## src/rtl/fxp_divider_param.sv

```systemverilog
// rtl/fxp_divider_param.sv - parametrised unsigned fixed-point restoring divider with error checks
module fxp_divider_param #(
    parameter int WIDTH = 16,
    parameter int FRAC  = 8
) (
    input  logic             clk,
    input  logic             rst,
    input  logic             start,
    input  logic [WIDTH-1:0] dividend,
    input  logic [WIDTH-1:0] divisor,
    output logic             busy,
    output logic             valid,
    output logic [WIDTH-1:0] quotient,
    output logic [WIDTH-1:0] remainder,
    output logic             dvz,
    output logic             ovf
);

    localparam int CNT_W = $clog2(WIDTH);

    typedef enum logic [2:0] {
        IDLE  = 3'd0,
        CHECK = 3'd1,
        ITER  = 3'd2,
        DONE  = 3'd3,
        ERR   = 3'd4
    } state_t;

    state_t             state;
    state_t             state_next;
    logic [WIDTH-1:0]   dvd_r;
    logic [WIDTH-1:0]   dvs_r;
    logic [WIDTH-1:0]   nbits;
    logic [WIDTH:0]     prem;
    logic [CNT_W-1:0]   cnt;
    logic               err_dvz;

    logic [WIDTH:0]     shifted;
    logic [WIDTH+1:0]   diff;
    logic               borrow;
    logic               is_zero;
    logic               is_ovf;

    // The upper FRAC bits of N seed the partial remainder; the remaining WIDTH
    // bits of N (dividend low bits followed by FRAC zeros) are fed in one per cycle.
    // Overflow means those seed bits already reach the divisor, i.e. quotient >= 2^WIDTH.
    always_comb begin
        shifted = {prem[WIDTH-1:0], nbits[WIDTH-1]};
        diff    = {1'b0, shifted} - {2'b00, dvs_r};
        borrow  = diff[WIDTH+1];
        is_zero = (dvs_r == '0);
        is_ovf  = ((dvd_r >> (WIDTH - FRAC)) >= dvs_r);
    end

    // State register
    always_ff @(posedge clk or negedge rst) begin
        if (!rst) begin
            state <= IDLE;
        end else begin
            state <= state_next;
        end
    end

    // Next-state logic
    always_comb begin
        state_next = state;
        case (state)
            IDLE:    if (start) state_next = CHECK;
            CHECK:   state_next = (is_zero || is_ovf) ? ERR : ITER;
            ITER:    if (cnt == '0) state_next = DONE;
            DONE:    state_next = IDLE;
            ERR:     state_next = IDLE;
            default: state_next = IDLE;
        endcase
    end

    // Status outputs decoded from the registered state and error cause
    always_comb begin
        busy  = (state != IDLE);
        valid = (state == DONE) || (state == ERR);
        dvz   = (state == ERR) && err_dvz;
        ovf   = (state == ERR) && !err_dvz;
    end

    // Operand capture, check-cycle setup and one restoring step per ITER cycle
    always_ff @(posedge clk or negedge rst) begin
        if (!rst) begin
            dvd_r     <= '0;
            dvs_r     <= '0;
            nbits     <= '0;
            prem      <= '0;
            cnt       <= '0;
            err_dvz   <= 1'b0;
            quotient  <= '0;
            remainder <= '0;
        end else begin
            case (state)
                IDLE: begin
                    if (start) begin
                        dvd_r     <= dividend;
                        dvs_r     <= divisor;
                        quotient  <= '0;
                        remainder <= '0;
                    end
                end
                CHECK: begin
                    prem    <= {1'b0, dvd_r >> (WIDTH - FRAC)};
                    nbits   <= dvd_r << FRAC;
                    cnt     <= CNT_W'(WIDTH - 1);
                    err_dvz <= is_zero;
                    if (is_zero || is_ovf) begin
                        quotient <= '1;
                    end
                end
                ITER: begin
                    nbits    <= nbits << 1;
                    prem     <= borrow ? shifted : diff[WIDTH:0];
                    quotient <= {quotient[WIDTH-2:0], ~borrow};
                    cnt      <= cnt - 1'b1;
                    if (cnt == '0) begin
                        remainder <= borrow ? shifted[WIDTH-1:0] : diff[WIDTH-1:0];
                    end
                end
                default: begin
                end
            endcase
        end
    end

endmodule
```

## config.mk

```make
export PLATFORM = asap7
export DESIGN_NAME = fxp_divider_param
export DESIGN_NICKNAME = d
export VERILOG_FILES = /design/src/rtl/fxp_divider_param.sv
export SDC_FILE = /design/constraint.sdc
export NUM_CORES = 1
export LEC_CHECK = 0
export BUFFER_PORTS_ARGS = -buffer_cell BUFx2_ASAP7_75t_R
export CAP_MARGIN = 25
export CORE_UTILIZATION = 45
export CORNER = WC
export CTS_CLUSTER_SIZE = 10
export DETAILED_ROUTE_END_ITERATION = 12
export GPL_TIMING_DRIVEN = 0
export PLACE_DENSITY_LB_ADDON = 0.3
export SETUP_SLACK_MARGIN = 20.0
export SLEW_MARGIN = 30
export SYNTH_ARGS = -nofsm -noshare
export SYNTH_HDL_FRONTEND = slang
export SYNTH_SLANG_ARGS = --single-unit
```

## constraint.sdc

```tcl
# times in ps, capacitances in fF
create_clock -name clk -period 1475 [get_ports clk]
set_input_delay 73.75 -clock clk [delete_from_list [all_inputs] [get_ports clk]]
set_output_delay 73.75 -clock clk [all_outputs]
set_load 0.5 [all_outputs]
```

# Word-level counts from Yosys, hierarchy flattened
# Cells that the tools add are included.
[op_classes] n_lt_le_gt_ge=1 eq_ne=7 mux=14 reduce_logical=16 add_sub_neg=2 n_bitwise=1
[op_table] operator="16-bit case mux with 2 select lines" n=3
[op_table] operator="16-bit 2-to-1 mux" n=5
[op_table] operator="16-bit case mux with 3 select lines" n=1
[op_table] operator="17-bit by 16-bit subtractor with 18-bit output" n=1
[op_table] operator="8-bit by 16-bit >= comparator with 1-bit output" n=1
[op_table] operator="16-bit logical NOT" n=1
[op_table] operator="3-bit 2-to-1 mux" n=3
[op_table] operator="3-bit case mux with 3 select lines" n=1
[op_table] operator="4-bit case mux with 2 select lines" n=1
[op_table] operator="3-bit by 2-bit == test with 1-bit output (second input constant)" n=2
[op_table] operator="2-bit != test (second input constant)" n=3
[op_table] operator="3-bit AND reduction" n=2
[op_table] operator="3-bit nonzero test" n=2
[op_table] operator="4-bit logical NOT" n=1
[op_table] operator="2-bit AND reduction" n=2
[op_table] operator="2-bit nonzero test" n=2
[op_table] operator="4-bit by 1-bit subtractor with 4-bit output (second input constant)" n=1
[op_table] operator="3-bit by 1-bit == test with 1-bit output (second input constant)" n=1
[op_table] operator="3-bit == test (second input constant)" n=1
[op_table] operator="3-bit logical NOT" n=1
[op_table] operator="1-bit logical AND" n=2
[op_table] operator="1-bit logical OR" n=2
[op_table] operator="1-bit logical NOT" n=1
[op_table] operator="1-bit inverter" n=1
[totals] regBits=104 word_cells=50

# Depth between registers and ports, before layout
# Gate-level depths: netlist of run 1.
[logic_depth] word_depth=4 depth_mapped=10 depth_no_buf=9

# Least setup slack after synthesis of run 1
# Ideal clock, no wire load.
[synth_path] kind="register to register" start="reg dvs_r[0]" end="reg remainder[3]" required_ps=1440.4 period_less_slack_ps=520.4 setup_slack_ps=954.6 arrival_time_ps=485.8 stages_incl_launch_ff=9 path_cell_list="DFFASRHQNx1 -> INVx1 -> OA211x2 -> AOI211x1 -> OAI21x1 -> AO211x2 -> BUFx2 -> AND4x1 -> OA31x2"
[synth_between] elab_chain_cells=4
[synth_rtl] item="start: declaration" line_no="32" rtl="logic [WIDTH-1:0] dvs_r;"
[synth_rtl] item="start signal: assignment" line_no="101" rtl="dvs_r <= divisor;"
[synth_rtl] item="17-bit by 16-bit subtractor with 18-bit output" line_no="49" rtl="diff = {1'b0, shifted} - {2'b00, dvs_r};"
[synth_rtl] item="16-bit 2-to-1 mux" line_no="121" rtl="remainder <= borrow ? shifted[WIDTH-1:0] : diff[WIDTH-1:0];"
[synth_rtl] item="16-bit 2-to-1 mux" line_no="120" rtl="if (cnt == '0) begin"
[synth_rtl] item="16-bit case mux with 2 select lines" line_no="97" rtl="case (state)"
[synth_rtl] item="end signal: assignment" line_no="121"
[synth_rtl] item="end: declaration" line_no="14" rtl="output logic [WIDTH-1:0] remainder,"
# Every way passes these cells. The select of a mux whose other input is x is not followed.
# A chain may end at the register's enable or synchronous reset.

# Worst setup path in the final report of run 1
[layout_path] start="reg dvs_r[0]" end="reg remainder[2]"
# The elaborated chain is that of the path after synthesis.

==> impl_metrics.env, run 1 <==
export IMPL_outcome="completed"
export IMPL_yosys_warnings=1
export IMPL_avgViaCountPerCell=7.38
export IMPL_drive_above_1_share=0.358
export IMPL_layout_commonest_cell="BUFx2"
export IMPL_routedWlPerCell_um=2.15
export IMPL_vias=7202
export IMPL_clk_latency_ps=102
export IMPL_relSlewSlack=0.368
export IMPL_worst_pin_slew_ps=202
export IMPL_setup_tns_ps=0
export IMPL_post_dp_hpwl_um=1590
export IMPL_worst_path_max_fanout=10
export IMPL_holdBufCountCts=17
export IMPL_top_usage_layer="M2"
export IMPL_start_util=0.459
export IMPL_synth_area_per_cell_um2=0.137
export IMPL_clk_path_buf_depth=2
export IMPL_seq_area_frac_synth=0.396
export IMPL_die_h_um=16.3
export IMPL_grt_max_degree=36
export IMPL_hold_viol=0
export IMPL_regArea_um2=36.4
export IMPL_top_level_ports=71
export IMPL_synth_cells=671
export IMPL_m3_usage=0.193
export IMPL_grt_pass1_wl_um=3280
export IMPL_critPathMaxStageDelay_ps=120
export IMPL_detail_route_iter0_violations=160
export IMPL_synth_cell_area_um2=91.8
export IMPL_routed_wl_um=2100
export IMPL_grt_use_total=0.0968
export IMPL_multi_input_area_um2=48.4
export IMPL_grt_pass1_vias=6368
export IMPL_fin_skew_ps=8.95
export IMPL_drcViolationCount=0
export IMPL_crit_path_end_kind="register"
export IMPL_power_density_nw_per_um2=4310
export IMPL_fin_crit_ps=589
export IMPL_drv_slew=0
export IMPL_portBuffers=70
export IMPL_rows=52
export IMPL_first_pass_iters=4
export IMPL_crit_arrival_ps=663
export IMPL_num_antenna_cells=0
export IMPL_cts_sinks=96
export IMPL_synth_seq_cells=96
export IMPL_fin_crit_sh=0.399
export IMPL_cts_setup_buffers=0
export IMPL_crit_chain="INVx1 > OA211x2 > AOI211x1 > OAI21x1 > AO211x2 > BUFx2 > AND4x1 > OA31x2"
export IMPL_areaGrowthSynthToFinish_pct=17.8
export IMPL_path_clk_slew_ps=46
export IMPL_dpl_cell_area_um2=105
export IMPL_tritoncts="built"
export IMPL_die_area_um2=265
export IMPL_die_w_um=16.3
export IMPL_cts_root_buf="BUFx4"
export IMPL_hp_class="in -> reg"
export IMPL_synthArstFlopShare=1.00
export IMPL_max_cap_violations=0
export IMPL_ctsResizeCount=0
export IMPL_grtUsagem2=0.233
export IMPL_postLayoutCellArea_um2=108
export IMPL_required_ps=1549
export IMPL_cp_start_kind="register"
export IMPL_critPathKind="reg -> reg"
export IMPL_setup_viol=0
export IMPL_rsz0062_at_grt="false"
export IMPL_cts_max_level=3
export IMPL_core_area_um2=200
export IMPL_gp_congestion=0.583
export IMPL_layout_common_cells="BUFx2, DFFASRHQNx1, TIEHIx1"
export IMPL_leakage_nw=1010
export IMPL_synthFlopType="DFFASRHQNx1"
export IMPL_synth_cell_types=41
export IMPL_worst_slack_ps=886
export IMPL_cp_slowest_cell="DFFASRHQNx1"
export IMPL_ir_drop_mv=1.08
export IMPL_dp_slack_ps=899
export IMPL_grt_use_m4=0.0225
export IMPL_cts_buffers=9
export IMPL_nets=903
export IMPL_fill_cells=1161
export IMPL_max_freq_ghz=1.70
export IMPL_grt_ovfl_total=0
export IMPL_antenna_left=0
## cells in the mapped netlist, types with 2 or more instances
| cell type | count | share of area |
|---|---|---|
| OA211x2 | 48 | 0.061 |
| AND3x1 | 34 | 0.032 |
| OR3x1 | 34 | 0.032 |
| AND2x2 | 46 | 0.044 |
| NOR2x1 | 26 | 0.025 |
| OA31x2 | 4 | 0.0095 |
| OAI21x1 | 12 | 0.015 |
| BUFx2 | 38 | 0.030 |
| NAND2x1 | 23 | 0.022 |
| AOI21x1 | 19 | 0.024 |
| AO221x1 | 20 | 0.032 |
| INVx1 | 80 | 0.038 |
| AO21x1 | 64 | 0.061 |
| AO32x1 | 7 | 0.0089 |
| AND4x1 | 20 | 0.022 |
| BUFx6f | 2 | 0.0032 |
| DFFASRHQNx1 | 96 | 0.40 |
| XOR2x2 | 3 | 0.0052 |
| OA21x2 | 18 | 0.020 |
| AOI211x1 | 7 | 0.013 |
| AO22x1 | 7 | 0.010 |
| OR4x1 | 2 | 0.0022 |
| OR2x2 | 8 | 0.0076 |
| OAI22x1 | 3 | 0.0048 |
| BUFx3 | 3 | 0.0029 |
| XNOR2x2 | 16 | 0.028 |
| AOI22x1 | 2 | 0.0032 |
| MAJx2 | 10 | 0.014 |
| OA22x2 | 2 | 0.0032 |
| NOR3x1 | 3 | 0.0052 |
| AO211x2 | 3 | 0.0076 |
| XNOR2x1 | 2 | 0.0038 |
## routing by layer
layer  wire (µm)  vias to the layer above  part of all wire
M7             0                        -                 0
M6             0                        0                 0
M5            48                        0             0.023
M4           223                       56              0.11
M3          1020                      481              0.49
M2           811                     3997              0.39
M1             -                     2668                 -
## cell type report
class / count / share of cell area
Tap cell: 104 / 0.0280
Tie cell: 96 / 0.0388
Buffer: 44 / 0.0318
Clock inverter: 7 / 0.00998
Sequential cell: 96 / 0.336
Clock buffer: 9 / 0.00849
Timing Repair Buffer: 90 / 0.0659
Inverter: 81 / 0.0329
Multi-Input combinational cell: 449 / 0.448
## critical path, delay by kind of cell (launching register included)
family | cells | cell delay, ps
and+or+nand+nor | 1 | 60
DFF | 1 | 120
buffers and inverters | 2 | 97
AOI/OAI and AO/OA | 5 | 283
## kinds of logic (layout without fill, tap and decap cells)
logic type	count (synthesis)	count (layout)	synth area share
compound gates	218	218	0.277
xor+xnor	21	21	0.0370
fa+ha+maj	11	11	0.0165
buf+inv	125	231	0.0762
flops	96	96	0.396
other cells	1	96	0.000476
simple gates	199	199	0.197
## metrics by stage
stage | power, mW | hold WS, ps | std cells | util
3_3_place_gp | 0.430 | 84.0 | 940 | 0.520
3_5_place_dp | 0.432 | 79.7 | 942 | 0.524
5_1_grt | 0.485 | 7.56 | 976 | 0.540
6_report | 0.466 | 13.5 | 976 | 0.540
2_1_floorplan | 0.380 | 45.5 | 766 | -
4_1_cts | 0.465 | 3.02 | 975 | 0.540
## registers in the layout, indices dropped and copies added, names as in the netlist
name	count
dvd_r	16
dvs_r	16
prem	16
quotient	16
remainder	16
nbits	8
cnt	4
state	3
err_dvz	1
## power by group
| part | leakage, nW | internal (mW) | switching (mW) |
|---|---|---|---|
| Sequential | 220 | 0.0985 | 0.0235 |
| Clock | 25.5 | 0.0109 | 0.0226 |
| Combinational | 767 | 0.155 | 0.155 |
| Total | 1010 | 0.264 | 0.201 |
## worst paths after layout
check                             from      endpoint  slack [ps]  cells after the start
max                           dvs_r[0]  remainder[2]         886                      8
min                        dividend[2]      dvd_r[2]          14                      3
max reg2reg                   dvs_r[0]  remainder[2]         886                      8
min reg2reg                   nbits[8]      nbits[8]          84                      1
max in group asynchronous          rst      dvd_r[9]        1346                      4
min in group asynchronous          rst     dvs_r[13]          26                      4
Note: power is estimated with default switching activity, not from simulation.
==> run 2: changes to the inputs <==
==> constraint.sdc (replaced) <==
# times in ps, capacitances in fF
create_clock -name clk -period 510 [get_ports clk]
set_input_delay 25.5 -clock clk [delete_from_list [all_inputs] [get_ports clk]]
set_output_delay 25.5 -clock clk [all_outputs]
set_load 0.5 [all_outputs]
==> impl_metrics.env, run 2 (same netlist as run 1, synthesis figures left out) <==
export IMPL_grt_ovfl_total=0
export IMPL_num_antenna_cells=0
export IMPL_drcViolationCount=0
export IMPL_cp_start_kind="register"
export IMPL_worst_path_max_fanout=5
export IMPL_cpLargestDelayFamily="compound AO/OA/AOI/OAI gates"
export IMPL_dp_slack_ps=-45.0
export IMPL_m2Wirelength_um=839
export IMPL_grt_use_total=0.104
export IMPL_seqPwrFrac=0.237
export IMPL_cts_sinks=96
export IMPL_crit_buf_inv=2
export IMPL_fin_crit_ps=517
export IMPL_postLayoutCellArea_um2=118
export IMPL_power_density_nw_per_um2=12400
export IMPL_wl_m3_um=1130
export IMPL_crit_path_end_kind="register"
export IMPL_crit_chain="INVx2 > OA211x2 > AOI211x1 > OAI21x1 > AO211x2 > BUFx6f > AND4x1 > OA31x2"
export IMPL_p_comb_frac=0.689
export IMPL_clkPwrFrac=0.075
export IMPL_p_int_mw=0.852
export IMPL_ir_drop_mv=3.16
export IMPL_violations="setup timing"
export IMPL_wl_m4_um=244
export IMPL_nets=1015
export IMPL_drv_slew=0
export IMPL_outcome="finished with violations"
export IMPL_layout_commonest_cell="BUFx2"
export IMPL_switching_share=0.416
export IMPL_required_ps=582
export IMPL_worst_pin_slew_ps=190
export IMPL_vias=7754
export IMPL_relSlewSlack=0.406
export IMPL_crit_arrival_ps=589
export IMPL_critPathKind="reg -> reg"
export IMPL_fin_crit_sh=1.01
export IMPL_avgViaCountPerCell=7.13
export IMPL_fin_skew_ps=6.97
export IMPL_max_cap_violations=0
export IMPL_die_w_um=16.3
export IMPL_path_clk_slew_ps=44
export IMPL_areaGrowthSynthToFinish_pct=28.5
export IMPL_detail_route_iter0_violations=255
export IMPL_cts_buffers=9
export IMPL_dr_max_layer_used="M5"
export IMPL_start_util=0.459
export IMPL_portBuffers=70
export IMPL_clk_path_buf_depth=2
export IMPL_drive_above_1_share=0.439
export IMPL_leakage_nw=1180
export IMPL_grt_pass1_vias=6978
export IMPL_worst_slack_ps=-6.84
export IMPL_setup_viol=10
export IMPL_power_total_mw=1.46
export IMPL_first_pass_iters=4
export IMPL_rsz0062_at_grt="true"
export IMPL_cts_root_buf="BUFx4"
export IMPL_net_switching_power_mw=0.608
export IMPL_layout_common_cells="BUFx2, DFFASRHQNx1, TIEHIx1"
export IMPL_cp_slowest_cell="DFFASRHQNx1"
export IMPL_grt_max_degree=41
export IMPL_critPathMaxStageDelay_ps=106
export IMPL_dpl_cell_area_um2=105
export IMPL_grt_pass1_wl_um=3520
export IMPL_routed_wl_um=2260
export IMPL_core_area_um2=200
export IMPL_gp_congestion=0.583
export IMPL_clk_latency_ps=99
export IMPL_rows=52
export IMPL_tritoncts="built"
export IMPL_finish_utilization=0.590
export IMPL_die_area_um2=265
export IMPL_hp_class="in -> reg"
export IMPL_die_h_um=16.3
export IMPL_max_freq_ghz=1.93
export IMPL_routedWlPerCell_um=2.08
export IMPL_cts_max_level=3
export IMPL_top_level_ports=71
export IMPL_post_dp_hpwl_um=1630
export IMPL_hold_viol=0
export IMPL_antenna_left=0
-- run 2: area by class of cell --
type	instances	area, µm²
repair buffers	202	16.0
well taps	104	3.03
plain buffers	44	4.11
tie cells	96	4.20
flip-flops and latches	96	36.4
inverters	81	3.62
multi-input cells	449	48.7
clock inverters	4	0.408
clock buffers	12	1.50
fillers	1061	82.1
-- run 2: per-stage QoR --
stage	std cells	hold slack (ps)	TNS [ps]
floorplan	766	-2.75	-1.03
global placement	940	61.9	-1197
CTS	1073	0.315	-11.4
detailed placement	942	30.4	-1233
global route	1088	1.42	-280
finish	1088	4.23	-31.4
-- run 2: routing by layer --
layer / global-route usage / vias to the layer above
M1: - / 2888
M5: 0.0207 / 0
M7: 0 / -
M6: 0 / 0
M3: 0.215 / 520
M4: 0.0223 / 51
M2: 0.246 / 4295
-- run 2: worst paths after layout --
path / start / endpoint / slack, ps / cells past startpoint
worst max-delay path: dvs_r[1] / remainder[2] / -7 / 8
worst min-delay path: dividend[0] / dvd_r[0] / 4 / 4
worst max register to register: dvs_r[1] / remainder[2] / -7 / 8
worst min register to register: nbits[8] / nbits[8] / 83 / 1
max in group asynchronous: rst / remainder[0] / 306 / 7
min in group asynchronous: rst / remainder[8] / 25 / 6
-- run 2: what timing repair did --
action	4_1_cts	5_1_grt
hold buffers	74	9
setup endpoints to repair	48	49
endpoints found under the hold margin	128	10
gates cloned	3	0
pin swaps	15	5
setup buffers	38	6
resized for setup	30	4
-- run 2: power by group through the flow --
stage / Combinational [mW] / Clock, mW / Sequential (mW)
finish: 1.01 / 0.109 / 0.346
global route: 1.05 / 0.116 / 0.351
CTS: 0.987 / 0.111 / 0.346
detailed placement: 0.894 / 0 / 0.359
global placement: 0.886 / 0 / 0.359
floorplan: 0.755 / 0 / 0.348
-- run 2: worst reg2reg max path, delay by kind of cell (launching register included) --
kind | cells | stage delay, ps
and+or+nand+nor | 1 | 54
DFF | 1 | 106
buffers and inverters | 2 | 65
AOI/OAI and AO/OA | 5 | 265
==> run 3: changes to the inputs <==
--- a/config.mk
+++ b/config.mk
@@ -7,7 +7,7 @@
 export LEC_CHECK = 0
 export BUFFER_PORTS_ARGS = -buffer_cell BUFx2_ASAP7_75t_R
 export CAP_MARGIN = 25
-export CORE_UTILIZATION = 45
+export CORE_UTILIZATION = 50
 export CORNER = WC
 export CTS_CLUSTER_SIZE = 10
 export DETAILED_ROUTE_END_ITERATION = 12
==> impl_metrics.env, run 3 (same netlist as run 1, synthesis figures left out) <==
export IMPL_detail_route_iter0_violations=266
export IMPL_avgViaCountPerCell=7.21
export IMPL_cts_buffers=9
export IMPL_post_dp_hpwl_um=1620
export IMPL_grt_pass1_wl_um=3640
export IMPL_die_h_um=15.6
export IMPL_nets=1027
export IMPL_grt_pass1_vias=7266
export IMPL_leakage_nw=1200
export IMPL_crit_path_end_kind="register"
export IMPL_setup_tns_ps=-6.87
export IMPL_ir_drop_mv=4.22
export IMPL_reg2reg_from="dvs_r[12]"
export IMPL_routed_wl_um=2330
export IMPL_worst_path_max_fanout=5
export IMPL_rr_worst_depth=9
export IMPL_violations="setup timing"
export IMPL_path_clk_slew_ps=44
export IMPL_layout_common_cells="BUFx2, DFFASRHQNx1, TIEHIx1"
export IMPL_gp_congestion=0.609
export IMPL_reg2reg_to="prem[10]"
export IMPL_first_pass_iters=4
export IMPL_fin_skew_ps=7.06
export IMPL_die_area_um2=242
export IMPL_reg2reg_slack_ps=-3
export IMPL_cts_max_level=3
export IMPL_areaGrowthSynthToFinish_pct=29.4
export IMPL_cts_root_buf="BUFx4"
export IMPL_die_w_um=15.6
export IMPL_drcViolationCount=0
export IMPL_top_level_ports=71
export IMPL_setup_viol=3
export IMPL_crit_arrival_ps=612
export IMPL_rows=49
export IMPL_grt_ovfl_total=0
export IMPL_core_area_um2=179
export IMPL_postLayoutCellArea_um2=119
export IMPL_power_density_nw_per_um2=12500
export IMPL_outcome="finished with violations"
export IMPL_vias=7888
export IMPL_fin_crit_sh=1.01
export IMPL_clk_latency_ps=99
export IMPL_tritoncts="built"
export IMPL_rsz0062_at_grt="true"
export IMPL_drv_slew=0
export IMPL_clk_path_buf_depth=2
export IMPL_cp_start_kind="register"
export IMPL_num_antenna_cells=0
export IMPL_portBuffers=70
export IMPL_worst_pin_slew_ps=171
export IMPL_relSlewSlack=0.466
export IMPL_hp_class="in -> async"
export IMPL_start_util=0.514
export IMPL_hold_viol=0
export IMPL_grt_use_total=0.116
export IMPL_max_cap_violations=0
export IMPL_antenna_left=0
export IMPL_max_freq_ghz=1.95
export IMPL_layout_commonest_cell="BUFx2"
export IMPL_cts_sinks=96
export IMPL_grt_max_degree=39
export IMPL_required_ps=608
export IMPL_critPathKind="reg -> reg"
export IMPL_drive_above_1_share=0.448
export IMPL_worst_slack_ps=-3.38
export IMPL_routedWlPerCell_um=2.13
export IMPL_fin_crit_ps=513
export IMPL_dpl_cell_area_um2=105
## run 3: cell types whose count changed in the layout (fill, tap and decap cells not counted), moves of 2 or more
cell,before,now
INVx3,0,2
BUFx6f,12,14
AND2x2,46,44
BUFx3,19,22
AND2x4,1,3
BUFx2,210,218
## run 3: metrics by stage
step / power, mW / setup WS (ps) / util / hold slack, ps / std cells
5_1_grt: 1.54 / -10.9 / 0.665 / 13.5 / 1094
2_1_floorplan: 1.10 / -1.03 / - / -2.75 / 766
3_3_place_gp: 1.24 / -39.6 / 0.583 / 61.8 / 934
4_1_cts: 1.45 / 6.10 / 0.656 / 0.103 / 1075
6_report: 1.49 / -3.38 / 0.665 / 12.7 / 1094
3_5_place_dp: 1.25 / -39.8 / 0.587 / 27.4 / 936
## run 3: how the worst max path moves through the flow
stage / startpoint / end / slack [ps] / cells after the start
3_3_place_gp: dvs_r[0] / remainder[2] / -40 / 8
2_1_floorplan: dvs_r[0] / remainder[12] / -1 / 9
6_report: dvs_r[12] / prem[10] / -3 / 9
3_5_place_dp: dvs_r[0] / remainder[2] / -40 / 8
4_1_cts: dvs_r[12] / prem[10] / 6 / 9
5_1_grt: dvs_r[12] / prem[6] / -11 / 9
## run 3: repair_timing
item	4_1_cts	5_1_grt
gates cloned	3	1
setup endpoints to repair	49	49
gates resized for setup	31	8
endpoints found under the hold margin	92	9
hold buffers	73	9
setup buffers	47	9
pin swaps	16	10
## run 3: cell type report
class | count | area (µm²)
plain buffers | 44 | 4.05
fillers | 924 | 59.8
repair buffers | 214 | 17.0
flip-flops and latches | 96 | 36.4
clock buffers | 11 | 1.30
clock inverters | 5 | 0.467
multi-input cells | 449 | 49.0
well taps | 98 | 2.86
inverters | 81 | 3.62
tie cells | 96 | 4.20
## run 3: power breakdown
part           total [mW]  leakage (nW)  switching, mW  internal (mW)
clock               0.104          30.2         0.0627         0.0411
sequential          0.346           220         0.0612          0.285
combinational        1.04           948          0.499          0.538
total                1.49          1200          0.622          0.863
## run 3: routing by layer
layer  GRT usage  vias up  wire length [µm]
M1             -     2912                 -
M2         0.260     4295               773
M3         0.246      612              1210
M4        0.0242       69               276
M5        0.0344        0                73
M6             0        0                 0
M7             0        -                 0
## run 3: critical path: stages, from the launching register on
cell and delay, ps:
DFFASRHQNx1 103, BUFx6f 38, XNOR2x1 36, AND2x2 37, AO32x2 58, AND2x4 35, OR3x1 61, BUFx3 43
OA211x2 49, AO221x1 51
